`config.mk`:
```
export PLATFORM = ihp-sg13g2
export DESIGN_NAME = logic_op_scheduler
export DESIGN_NICKNAME = d
export VERILOG_FILES = /design/src/rtl/logic_op_scheduler_pkg.sv /design/src/rtl/logic_op_scheduler_arb.sv /design/src/rtl/logic_op_scheduler.sv
export SDC_FILE = /design/constraint.sdc
export NUM_CORES = 1
export LEC_CHECK = 0
export CAP_MARGIN = 40
export CORE_UTILIZATION = 42
export DETAILED_ROUTE_END_ITERATION = 6
export DONT_BUFFER_PORTS = 1
export GPL_TIMING_DRIVEN = 0
export PLACE_DENSITY = 0.66
export SYNTH_ARGS = -nofsm -noshare
export SYNTH_HDL_FRONTEND = slang
export SYNTH_SLANG_ARGS = --single-unit
```
`constraint.sdc`:
```
create_clock -name clk -period 2.7 [get_ports clk]
set_input_delay 0.135 -clock clk [delete_from_list [all_inputs] [get_ports clk]]
set_output_delay 0.135 -clock clk [all_outputs]
set_load 0.05 [all_outputs]
```
`src/rtl/logic_op_scheduler_pkg.sv`:
```
`default_nettype none
// ============================================================================
// Module   : logic_op_scheduler_pkg
// Purpose  : Shared definitions for the logic-unit scheduler, the logic unit
//            itself and future ALU controllers: FSM state encoding and the
//            logic-unit opcode map.
// Ports    : none (package)
// Revision : 1.0 - initial release
// ============================================================================
package logic_op_scheduler_pkg;

  // Scheduler FSM state encoding
  localparam logic [1:0] IDLE    = 2'd0;
  localparam logic [1:0] ISSUE   = 2'd1;
  localparam logic [1:0] CAPTURE = 2'd2;
  localparam logic [1:0] RESP    = 2'd3;

  typedef enum logic [1:0] {
    ST_IDLE    = IDLE,
    ST_ISSUE   = ISSUE,
    ST_CAPTURE = CAPTURE,
    ST_RESP    = RESP
  } sched_state_t;

  // Logic-unit opcodes; F[2]=1 is reserved and treated as unsupported
  localparam logic [2:0] OP_AND = 3'b000;
  localparam logic [2:0] OP_OR  = 3'b001;
  localparam logic [2:0] OP_XOR = 3'b010;
  localparam logic [2:0] OP_NOT = 3'b011;

  function automatic logic op_unsupported(input logic [2:0] f);
    return f[2];
  endfunction

endpackage : logic_op_scheduler_pkg
`default_nettype wire

```
`src/rtl/logic_op_scheduler_arb.sv`:
```
`default_nettype none
// ============================================================================
// Module   : rr_arbiter2
// Purpose  : Combinational two-way round-robin arbiter. On contention the
//            requester that was not granted last wins.
// Ports    : req_valid_i  [1:0] per-requester request
//            last_grant_i       index of the most recently granted requester
//            grant_o      [1:0] one-hot grant (all zero when no request)
// Revision : 1.0 - initial release
// ============================================================================
module rr_arbiter2 (
  input  logic [1:0] req_valid_i,
  input  logic       last_grant_i,
  output logic [1:0] grant_o
);

  always_comb begin
    grant_o = 2'b00;
    case (req_valid_i)
      2'b01:   grant_o = 2'b01;
      2'b10:   grant_o = 2'b10;
      2'b11:   grant_o = last_grant_i ? 2'b01 : 2'b10;
      default: grant_o = 2'b00;
    endcase
  end

endmodule : rr_arbiter2
`default_nettype wire

```
`src/rtl/logic_op_scheduler.sv`:
```
`default_nettype none
// ============================================================================
// Module   : logic_op_scheduler
// Purpose  : Two-requester sequencer for the shared AND/OR/XOR/NOT logic
//            unit. Accepts one operation at a time round-robin, drives the
//            unit with registered operands, captures its result and flags,
//            and returns a tagged response over valid/ready.
// Ports    : clk, rst (async, active-high)
//            req_valid/req_ready [1:0], req_a/req_b [2*Width], req_f [6]
//            rsp_valid/rsp_ready, rsp_id, rsp_out [Width],
//            rsp_z/rsp_n/rsp_p/rsp_err
//            alu_a/alu_b [Width], alu_f [3] (to logic unit)
//            alu_out [Width], alu_z/alu_n/alu_p (from logic unit)
//            busy (high outside IDLE)
// Revision : 1.0 - initial release
// ============================================================================
module logic_op_scheduler
  import logic_op_scheduler_pkg::*;
#(
  parameter int Width = 16
) (
  input  logic               clk,
  input  logic               rst,
  input  logic [1:0]         req_valid,
  output logic [1:0]         req_ready,
  input  logic [2*Width-1:0] req_a,
  input  logic [2*Width-1:0] req_b,
  input  logic [5:0]         req_f,
  output logic               rsp_valid,
  input  logic               rsp_ready,
  output logic               rsp_id,
  output logic [Width-1:0]   rsp_out,
  output logic               rsp_z,
  output logic               rsp_n,
  output logic               rsp_p,
  output logic               rsp_err,
  output logic [Width-1:0]   alu_a,
  output logic [Width-1:0]   alu_b,
  output logic [2:0]         alu_f,
  input  logic [Width-1:0]   alu_out,
  input  logic               alu_z,
  input  logic               alu_n,
  input  logic               alu_p,
  output logic               busy
);

  sched_state_t state_q, state_d;
  logic         last_grant_q;
  logic [1:0]   w_grant;
  logic         w_accept;
  logic         w_sel;

  rr_arbiter2 u_arb (
    .req_valid_i  (req_valid),
    .last_grant_i (last_grant_q),
    .grant_o      (w_grant)
  );

  // Grant is only ever issued to a valid requester, so any ready bit is a
  // handshake.
  assign w_accept = |req_ready;
  assign w_sel    = w_grant[1];

  always_ff @(posedge clk or posedge rst) begin
    if (rst) state_q <= ST_IDLE;
    else     state_q <= state_d;
  end

  always_comb begin
    state_d   = state_q;
    req_ready = 2'b00;
    rsp_valid = 1'b0;
    busy      = 1'b1;
    case (state_q)
      ST_IDLE: begin
        busy      = 1'b0;
        req_ready = w_grant;
        if (|w_grant) state_d = ST_ISSUE;
      end
      ST_ISSUE:   state_d = ST_CAPTURE;
      ST_CAPTURE: state_d = ST_RESP;
      ST_RESP: begin
        rsp_valid = 1'b1;
        if (rsp_ready) state_d = ST_IDLE;
      end
      default: state_d = ST_IDLE;
    endcase
  end

  // last_grant resets to 1 so requester 0 wins the first contention. It also
  // serves as the id of the in-flight operation.
  always_ff @(posedge clk or posedge rst) begin
    if (rst) begin
      last_grant_q <= 1'b1;
      alu_a        <= '0;
      alu_b        <= '0;
      alu_f        <= 3'b000;
      rsp_id       <= 1'b0;
      rsp_out      <= '0;
      rsp_z        <= 1'b0;
      rsp_n        <= 1'b0;
      rsp_p        <= 1'b0;
      rsp_err      <= 1'b0;
    end else begin
      if (w_accept) begin
        last_grant_q <= w_sel;
        alu_a        <= w_sel ? req_a[Width +: Width] : req_a[0 +: Width];
        alu_b        <= w_sel ? req_b[Width +: Width] : req_b[0 +: Width];
        alu_f        <= w_sel ? req_f[3 +: 3] : req_f[0 +: 3];
      end
      if (state_q == ST_CAPTURE) begin
        rsp_id  <= last_grant_q;
        rsp_out <= alu_out;
        rsp_z   <= alu_z;
        rsp_n   <= alu_n;
        rsp_p   <= alu_p;
        rsp_err <= op_unsupported(alu_f);
      end
    end
  end

endmodule : logic_op_scheduler
`default_nettype wire
```
==> results.md, run 1 <==
* Outcome: finished with violations
* Failing checks: fanout limit
* Vias/cell at 6.79
* Critical path arrival at 1800 ps
* Worst R2R Path Depth at 7
* Finish-stage setup viols at 0
* CTS clk-pin slew, worst paths at ~30 ps
* R2r startpoint: state_q[1]$_DFFE_PP0P_
* Synthesis-stage register bit count at 59
* Syn-to-layout area delta at 29.2%
* Count of input and output buffers at 0
* LEAKAGE at 419 nW
* Final Max Tran Viols at 0
* Largest net degree at the start of global routing at 17
* Fin crit share at a little under three quarters
* Wire per inst at 36.1 um
* R2R setup slack at 1380 ps
* Metal4 routed WL at 867 um
* Initial Util at between 40 and 50%
* Setup Total Neg Slack at 0 ps
* Final wirelength at about 16000 um
* Cells after Synth at roughly 310
* Worst EP required at approximately 2600 ps
* Total die area at roughly 0.023 mm^2
* Post-Syn Nets at ~410
* Reg2reg end: alu_b[7]$_DFFE_PP0P_
* Cell breakdown of the critical path: nor2_2 -> inv_2 -> buf_1 -> buf_4 -> buf_1 -> nor3_1
* CP bufs+invs at 4
* Die width at around 150 um
* Fmax at 516 MHz
* Vias in the first global route at just over 3000
* Initial antenna violation count at 0
* Pwr dens at approximately 570 mW/mm^2
* Highest-count cells in the layout ignoring fill and taps: 72 x a21oi_1, 59 x dfrbpq_1, 56 x dlygate4sd3_1
* CP most frequent cell: buf_1
* Via count at 2954
* Post-CTS sizing at 0
* Pre-antenna DRT Iters at 4
* GRT Total Usage at about a tenth
* Unique masters post-synth at 22
* Ant. Diodes at 0
* Placed inst area at 0.00605 mm^2
* Core area at approximately 0.013 mm^2
* Max_slew headroom at ~72%
* Worst-Margin Slew at 714 ps
* Die height at roughly 150 um
* Dpl hpwl at roughly 12000 um
* Metal3 WL at 6990 um
* Seq/Total Area, Yosys at 50.6%
* Rows at 30
* Tapcells at 0
* CP Max Fanout at 8
* Total CTS buffers at 17
* Share of cells above drive strength 1 at 12.0%
* Clock tree buffer depth at 2
* Min cycle time layout at 1940 ps
* Finished Cell Area at about 0.0074 mm^2
* Post-CTS setup buffers at 0
* Hold wc startpoint: req_a[30]
* CP delay by family, top: simple AND/OR/NAND/NOR gates
* First-pass GRT wire length at 23500 um
* Grt total ovfl at 0
* Hold Path End: alu_a[14]$_DFFE_PP0P_
* RSZ-0062 raised after global routing: false
* Routability cong. at between 0.5 and 0.6
* Hold depth at 3
* Critical Path End Type: output pin
* # IOs at 154
* CP max stage cell: nor3_1
* Post-route DRC violation count at 0
* CTS HTree Levels at 4
* Commonest non-fill, non-tap cell in the layout: a21oi_1
* Peak supply drop at ~6000 uV
* Final hold violation count at 0
* Worst setup path category: reg2out
* Syn avg cell area at 18.4 um^2
* # clock sinks at between 50 and 60
* Metal2 Routed Length at ~7900 um
* Startpoint Class: flip-flop
* DRT antenna net count at 0
* CTS tree: built
* CTS Root Cell: buf_4
* Nets at about 530
* Clock insertion delay at the later pin of the skew report at between 300 and 400 ps
* Mapped Area at 0.00572 mm^2
* Synth Warn # at 1
* Max-cap viol count at 0
* Worst path max stage delay at roughly 600 ps
* Hold WC Path Type: in2reg
* Max-fanout violation count at 1
* Post-Route Skew at 3.14 ps
* Hold Slack at 61.6 ps
* Detailed Route Iter0 Violations at ~280
==> cell usage after synthesis <==
cell / number / area (um^2)
buf_1: 4 / 29.0
inv_1: 4 / 21.8
nor2_1: 3 / 21.8
nand2b_1: 1 / 9.07
nor2_2: 1 / 10.9
buf_2: 11 / 99.8
inv_2: 1 / 7.26
o21ai_1: 35 / 318
a221oi_1: 35 / 508
dfrbpq_1: 59 / 2890
nor2b_1: 1 / 9.07
mux2_1: 21 / 381
buf_4: 12 / 174
nor2b_2: 1 / 12.7
a22oi_1: 1 / 10.8
nor3_1: 1 / 9.07
or2_1: 1 / 9.07
buf_8: 8 / 189
a21oi_1: 72 / 653
nand2_1: 1 / 7.26
inv_4: 1 / 10.9
and2_1: 37 / 336
==> state kept, by name, summed over array words and instances (netlist names) <==
name / flops
alu_a: 16
alu_b: 16
alu_f: 3
last_grant_q: 1
rsp_err: 1
rsp_id: 1
rsp_n: 1
rsp_out: 16
rsp_p: 1
rsp_z: 1
state_q: 2
==> cell type report <==
cell class / count / area [um^2]
Fill cell: 714 / 5790
Multi-Input combinational cell: 211 / 2300
Inverter: 6 / 39.9
Clock buffer: 17 / 392
Clock inverter: 5 / 27.2
Sequential cell: 59 / 2890
Timing Repair Buffer: 102 / 1250
Buffer: 35 / 492
==> worst max-delay path by stage <==
stage | cells past startpoint | startpoint | slack [ps] | endpoint
floorplan | 1 | rst | 1320 | alu_a[0]$_DFFE_PP0P_
global route | 6 | state_q[1]$_DFFE_PP0P_ | 660 | req_ready[1]
CTS | 6 | state_q[1]$_DFFE_PP0P_ | 760 | req_ready[1]
finish | 6 | state_q[1]$_DFFE_PP0P_ | 760 | req_ready[1]
detailed placement | 7 | req_valid[1] | 1080 | req_ready[1]
global placement | 1 | rst | 940 | alu_a[3]$_DFFE_PP0P_
==> cell families (layout without fill, tap and decap cells) <==
group | after synthesis | after routing | share of synthesized area (%)
AO/OA/AOI/OAI | 143 | 143 | 26.1
flip-flops | 59 | 59 | 50.6
AND/OR/NAND/NOR | 47 | 47 | 7.43
buffers and inverters | 41 | 165 | 9.30
multiplexers | 21 | 21 | 6.66
==> metrics by stage <==
step	power [mW]	setup WS [ps]	std cells	utilization, %
6_report	4.20	761	435	56.1
3_3_place_gp	3.38	937	311	43.4
5_1_grt	4.39	663	435	56.1
3_5_place_dp	3.46	1080	357	45.9
4_1_cts	4.22	764	435	56.1
2_1_floorplan	3.17	1320	311	-
==> power breakdown <==
| group | switching (mW) | internal (mW) |
|---|---|---|
| Clock | 0.256 | 0.451 |
| Combinational | 0.419 | 0.418 |
| Sequential | 0.882 | 1.78 |
==> what timing repair did <==
action,in CTS,in global routing
hold endpoints to repair,57,0
hold buffers,56,0
endpoints found under the setup margin,0,0
==> layer usage <==
metal | up-vias | GRT usage (%) | part of all wire, %
Metal1 | 1448 | - | -
Metal2 | 1368 | 23.7 | 50
Metal3 | 138 | 14.7 | 44
Metal4 | 0 | 0.256 | 5.5
Metal5 | - | 0 | 0
==> worst min-delay path: stages <==
cell	delay, ps
and2_1	60
a221oi_1	100
a21oi_1	60
(Power assumes the default switching activity.)
==> run 2, diff against run 1 <==
ABC_AREA = 1   (was unset)
clock period = 1.9 ns   (was 2.7 ns; I/O delays follow)
==> results.md, run 2 <==
* Outcome: finished with violations
* Failing checks: fanout limit
* Wire per inst at 28.2 um (-22%)
* Hold Path End: alu_b[3]$_DFFE_PP0P_
* Detailed Route Iter0 Violations at 163 (-41%)
* Syn-to-layout area delta at 36.3%
* Seq pwr share at 62.1% (-1.2 points)
* Synth Flop Type: dfrbpq_1
* Synth area leader: dfrbpq_1
* R2r startpoint: state_q[1]$_DFFE_PP0P_
* # IOs at 154 (unchanged)
* Clock tree buffer depth at 2 (unchanged)
* First-pass GRT wire length at 21400 um (-8.8%)
* Worst setup path category: reg2reg
* Initial antenna violation count at 0 (unchanged)
* Cell with the most instances after synthesis: nand2_1
* Metal4 routed WL at 679 um (-22%)
* Worst EP required at 2100 ps (-470 ps)
* Worst-Margin Slew at 471 ps (-243 ps)
* Internal Dissipation at 3.91 mW (+48%)
* CP Max Fanout at 8 (unchanged)
* Commonest cells post-synth: 108 x nand2_1, 74 x inv_1, 72 x nand3_1
* R2R setup slack at 140 ps (-1240 ps)
* Synth Warn # at 1 (unchanged)
* Hold WC Path Type: in2reg
* Post-Route Skew at 4.39 ps (+1.25 ps)
* Power share of the combinational group at 21.6% (+1.7 points)
* Max_slew headroom at 81.2% (+9.7 points)
* Core area at 0.0131 mm^2 (-0.83%)
* Cells after Synth at 369 (+19%)
* Largest net degree at the start of global routing at 17 (unchanged)
* Final wirelength at 14300 um (-9.0%)
* Setup Total Neg Slack at 0 ps (unchanged)
* RSZ-0062 raised after global routing: false
* Startpoint Class: flip-flop
* Finish-stage setup viols at 0 (unchanged)
* Pwr dens at 797 mW/mm^2 (+40%)
* Post-Syn Nets at 463 (+14%)
* Die height at 151 um (-0.72%)
* Min cycle time layout at 1760 ps
* Highest-count cells in the layout ignoring fill and taps: 108 x nand2_1, 85 x dlygate4sd3_1, 79 x inv_1
* # clock sinks at 59 (unchanged)
* Share of cells above drive strength 1 at 9.66% (-2.3 points)
* Critical Path End Type: flip-flop
* Syn avg cell area at 15.2 um^2 (-17%)
* Mapped Area at 0.00561 mm^2 (-1.9%)
* Commonest non-fill, non-tap cell in the layout: nand2_1
* Reg2reg end: alu_b[1]$_DFFE_PP0P_
* Final hold violation count at 0 (unchanged)
* Ant. Diodes at 0 (unchanged)
* CTS tree: built
* Fin crit share at between 90 and 100%
* Nets at 598 (+14%)
* Top flop regs: alu_a x16, alu_b x16, rsp_out x16
* Final Max Tran Viols at 0 (unchanged)
* LEAKAGE at 410 nW (-2.1%)
* DRT antenna net count at 0 (unchanged)
* Max-fanout violation count at 1 (unchanged)
* Vias in the first global route at 2939 (-3.0%)
* Peak supply drop at 17500 uV (+200%)
* Max-cap viol count at 0 (unchanged)
* CTS HTree Levels at 4 (unchanged)
* Fmax at between 500 and 600 MHz
* Hold wc startpoint: req_b[19]
* Worst R2R Path Depth at 10 (+3)
* Via count at 2848 (-3.6%)
* Unique masters post-synth at 15 (-32%)
* Yosys top cell area share at 51.5% (+0.96 points)
* Clk pwr share at 16.3% (-0.5 points)
* Critical path arrival at 1970 ps (+170 ps)
* Die width at 151 um (-0.72%)
* Sw Ratio at 35.8% (-1.3 points)
* GRT Total Usage at 8.67% (-0.71 points)
* Seq/Total Area, Yosys at 51.5% (+0.96 points)
* Initial Util at 42.9% (-0.46 points)
* Rows at 30 (unchanged)
* Synthesis-stage register bit count at 59 (unchanged)
* P_sw at 2.18 mW (+40%)
* Count of input and output buffers at 0 (unchanged)
* Metal2 Routed Length at 8280 um (+5.2%)
* Final core occ at 58.5% (+2.5 points)
* CTS Root Cell: buf_4
* Post-CTS setup buffers at 0 (unchanged)
* Pre-antenna DRT Iters at 6 (+2)
* Grt total ovfl at 0 (unchanged)
* Synth area leaders: dfrbpq_1 52%, nand2_1 14%, nand3_1 12%, inv_1 7.2%, mux2_1 6.5%
* Worst Setup SP: state_q[1]$_DFFE_PP0P_
* Tapcells at 0 (unchanged)
* Routability cong. at 0.520 (-6.9%)
* Fillers at 651 (-8.8%)
* CTS clk-pin slew, worst paths at 30 ps (about the same)
* Clock insertion delay at the later pin of the skew report at 320 ps (about the same)
* Total CTS buffers at 17 (unchanged)
* Dpl hpwl at 10500 um (-13%)
* Metal3 WL at 5360 um (-23%)
* Total die area at 0.0227 mm^2 (-1.4%)
* Post-route DRC violation count at 0 (unchanged)
* Vias/cell at 5.62 (-17%)
* Hold depth at 4 (+1)
==> run 2: cell types whose count changed after synthesis, sizes merged, moves of 2 or more <==
cell    previous run  this run
a21oi             72         0
a221oi            35         0
nand2              1       111
nand3              0        72
o21ai             35         4
inv                6        77
nor2b              2         0
and2              37         0
buf               35        21
==> run 2: worst max-delay path by stage <==
stage                                 endpoint  slack [ps]  depth (start not counted)
after floorplan           alu_a[0]$_DFFE_PP0P_         560                          1
after detailed placement  alu_a[3]$_DFFE_PP0P_         370                         12
after CTS                 alu_a[9]$_DFFE_PP0P_          20                         10
after global routing      alu_b[4]$_DFFE_PP0P_          30                         10
after global placement    alu_b[2]$_DFFE_PP0P_         180                          1
final                     alu_b[1]$_DFFE_PP0P_         140                         10
==> run 2: cell families (layout without fill, tap and decap cells) <==
logic type / Yosys count / in the layout / synth area share [%]
flip-flops: 59 / 59 / 51.5
buffers and inverters: 98 / 236 / 14.4
AND/OR/NAND/NOR: 188 / 188 / 27.0
AO/OA/AOI/OAI: 4 / 4 / 0.647
multiplexers: 20 / 20 / 6.47
==> run 2: repair_timing <==
action,in CTS,in global routing
setup endpoints to repair,0,17
gates resized for setup,0,3
endpoints found under the hold margin,57,2
hold buffers,83,2
==> run 2: layout make-up <==
type / count / area [um^2] / share of cell area (%)
buffer: 21 / 370 / 4.84
clock buffer: 17 / 392 / 5.12
clock inverter: 5 / 27.2 / 0.356
inverter: 77 / 435 / 5.69
multi-input combinational: 212 / 1910 / 25.0
sequential: 59 / 2890 / 37.8
timing repair buffer: 116 / 1620 / 21.2
==> run 2: critical path, cell delays in order (launching register included) <==
cell,delay (ps)
dfrbpq_1,200
nor2_2,100
inv_2,140
nor2_2,90
buf_8,90
buf_2,170
buf_8,120
buf_1,170
nand3_1,130
dlygate4sd3_1,400
nand2_1,30
==> run 2: metal layers <==
metal / part of all wire, % / vias to the layer above / GRT usage, %
Metal1: - / 1449 / -
Metal2: 58 / 1288 / 24.1
Metal3: 37 / 111 / 11.7
Metal4: 4.7 / 0 / 0.469
Metal5: 0 / - / 0
==> run 2: per-stage QoR <==
stage	hold WS, ps	instances	setup WS (ps)	total power, mW	instance area (um^2)
floorplan	211	369	562	4.56	5610
global placement	223	369	181	4.85	5610
detailed placement	227	400	373	4.93	5840
CTS	0.601	505	18.0	6.11	7610
global route	3.94	507	34.7	6.38	7650
finish	8.45	507	135	6.09	7650
==> run 2: power by group through the flow <==
stage          Combinational (mW)  Sequential [mW]  Clock, mW
2_1_floorplan               0.888             3.67          0
3_3_place_gp                 1.03             3.82          0
3_5_place_dp                 1.12             3.81          0
4_1_cts                      1.30             3.80       1.01
5_1_grt                      1.46             3.85       1.07
6_report                     1.32             3.78      0.996
==> run 3, diff against run 2 <==
CORE_ASPECT_RATIO = 1.2   (was unset)
RECOVER_POWER = 25   (was unset)
==> results.md, run 3 (synthesized netlist as in run 2, its figures left out) <==
* Placed inst area at 0.00584 mm^2 (unchanged)
* Min cycle time layout at 1760 ps (-1.04 ps)
* Pwr dens at 804 mW/mm^2 (+0.91%)
* CP most frequent cell: buf_8
* Post-CTS setup buffers at 0 (unchanged)
* Post-route DRC violation count at 0 (unchanged)
* CTS clk-pin slew, worst paths at 30 ps (about the same)
* Worst setup path category: reg2reg
* Total CTS buffers at 17 (unchanged)
* First-pass GRT wire length at 22500 um (+4.8%)
* Detailed Route Iter0 Violations at 132 (-19%)
* Finished Cell Area at 0.00774 mm^2 (+1.2%)
* Fin crit share at 92.8% (about the same)
* Die height at 162 um (+7.3%)
* LEAKAGE at 401 nW (-2.3%)
* Outcome: finished with violations
* CTS tree: built
* Share of cells above drive strength 1 at 9.77% (+0.10 points)
* Footprint of the multi-input gates at 0.00191 mm^2 (unchanged)
* Largest net degree at the start of global routing at 17 (unchanged)
* Nets at 603 (+0.84%)
* CP Max Fanout at 8 (unchanged)
* # clock sinks at 59 (unchanged)
* DRT antenna net count at 0 (unchanged)
* Total die area at 0.0227 mm^2 (+0.15%)
* Worst path max stage delay at 410 ps (about the same)
* Failing checks: fanout limit
* Vias/cell at 5.70 (+1.5%)
* Initial Util at 42.8% (-0.16 points)
* Top flop regs: alu_a x16, alu_b x16, rsp_out x16
* Wire per inst at 28.6 um (+1.2%)
* Rows at 33 (+10%)
* Fmax at 567 MHz (about the same)
* Final wirelength at 14600 um (+2.2%)
* Tapcells at 0 (unchanged)
* CTS Root Cell: buf_4
* Metal4 routed WL at 446 um (-34%)
* Metal2 Routed Length at 8690 um (+5.0%)
* Setup Total Neg Slack at 0 ps (unchanged)
* Fillers at 697 (+7.1%)
* Critical Path End Type: flip-flop
* Post-Route Skew at 4.84 ps (+0.449 ps)
* CP bufs+invs at 8 (+2)
* Metal3 WL at 5500 um (+2.6%)
* CP max stage cell: dlygate4sd3_1
* Pre-antenna DRT Iters at 4 (-2)
* Clock tree buffer depth at 2 (unchanged)
* Finish-stage setup viols at 0 (unchanged)
* Max-fanout violation count at 1 (unchanged)
* Syn-to-layout area delta at 37.9%
* Grt total ovfl at 0 (unchanged)
* Dpl hpwl at 10600 um (+1.1%)
* Cell breakdown of the critical path: inv_2 -> nand2_2 -> buf_8 -> buf_2 -> nand2_2 -> buf_8 -> buf_2 -> buf_8 -> buf_1 -> nand2_1 -> nand3_1 -> dlygate4sd3_1 -> nand2_1
* CTS HTree Levels at 4 (unchanged)
* Max_slew headroom at 81.8% (+0.59 points)
* Peak supply drop at 14000 uV (-20%)
* Ant. Diodes at 0 (unchanged)
* Via count at 2920 (+2.5%)
* Core area at 0.0131 mm^2 (+0.38%)
* # IOs at 154 (unchanged)
* Routability cong. at 0.539 (+3.7%)
* Worst-Margin Slew at 457 ps (-14.8 ps)
* Initial antenna violation count at 0 (unchanged)
* Hold WC Path Type: in2reg
* CP delay by family, top: buffers and inverters
* Die width at 141 um (-6.7%)
* Startpoint Class: flip-flop
* RSZ-0062 raised after global routing: false
* Critical path arrival at 1970 ps (about the same)
* Clock insertion delay at the later pin of the skew report at 330 ps (about the same)
* Final Max Tran Viols at 0 (unchanged)
* Vias in the first global route at 3001 (+2.1%)
* Count of input and output buffers at 0 (unchanged)
* Worst EP required at 2110 ps (about the same)
* Highest-count cells in the layout ignoring fill and taps: 108 x nand2_1, 90 x dlygate4sd3_1, 79 x inv_1
* Commonest non-fill, non-tap cell in the layout: nand2_1
* Max-cap viol count at 0 (unchanged)
* Reg area at 0.00289 mm^2 (unchanged)
* GRT Total Usage at 9.08% (+0.41 points)
* Final hold violation count at 0 (unchanged)
[run 3: cell count changes in the layout (fill, tap and decap cells not counted)]
cell,delta
buf_1,-1
buf_4,+1
dlygate4sd3_1,+5
[run 3: worst paths after layout]
path | start | slack, ps | to | cells after the start
max | last_grant_q$_DFFE_PP1P_ | 140 | alu_a[1]$_DFFE_PP0P_ | 13
min reg2reg | last_grant_q$_DFFE_PP1P_ | 320 | rsp_id$_DFFE_PP0P_ | 1
min in group asynchronous | rst | 190 | rsp_out[9]$_DFFE_PP0P_ | 3
max in group asynchronous | rst | 1320 | alu_b[1]$_DFFE_PP0P_ | 4
min | req_a[16] | 20 | alu_a[0]$_DFFE_PP0P_ | 4
max reg2reg | last_grant_q$_DFFE_PP1P_ | 140 | alu_a[1]$_DFFE_PP0P_ | 13
[run 3: worst reg2reg max path, stage by stage, from the launching register on]
cell and delay (ps):
dfrbpq_1 210, inv_2 50, nand2_2 40, buf_8 70, buf_2 130, nand2_2 80
buf_8 90, buf_2 140, buf_8 110, buf_1 140, nand2_1 60, nand3_1 90
dlygate4sd3_1 410, nand2_1 30
[run 3: through the flow]
stage | utilization (%) | power, mW | setup WS (ps) | hold WS [ps] | cells
6_report | 59.0 | 6.22 | 136 | 16.6 | 512
3_5_place_dp | 44.5 | 4.95 | 370 | 228 | 400
3_3_place_gp | 42.8 | 4.85 | 195 | 220 | 369
5_1_grt | 59.0 | 6.50 | 46.5 | 7.38 | 512
2_1_floorplan | - | 4.56 | 562 | 211 | 369
4_1_cts | 58.9 | 6.24 | 17.1 | 0.307 | 512
[run 3: layer usage]
layer   vias to the layer above  global-route usage, %  part of all wire (%)
Metal1                     1466                      -                     -
Metal2                     1343                   25.7                    59
Metal3                      111                   12.1                    38
Metal4                        0                 0.0407                   3.0
Metal5                        -                      0                     0
[run 3: final cells by class]
| type | instances | area share [%] |
|---|---|---|
| inverters | 77 | 5.63 |
| plain buffers | 21 | 4.78 |
| clock inverters | 5 | 0.352 |
| multi-input cells | 212 | 24.7 |
| repair buffers | 121 | 22.1 |
| flip-flops and latches | 59 | 37.4 |
| clock buffers | 17 | 5.07 |
[run 3: report_power, final]
part / switching [mW] / internal [mW]
clock network: 0.363 / 0.640
logic: 0.613 / 0.811
registers: 1.25 / 2.54
[run 3: timing repair]
action / CTS / global route
endpoints found under the setup margin: 0 / 21
resized for setup: 0 / 5
hold buffers: 90 / 0
endpoints found under the hold margin: 57 / 0
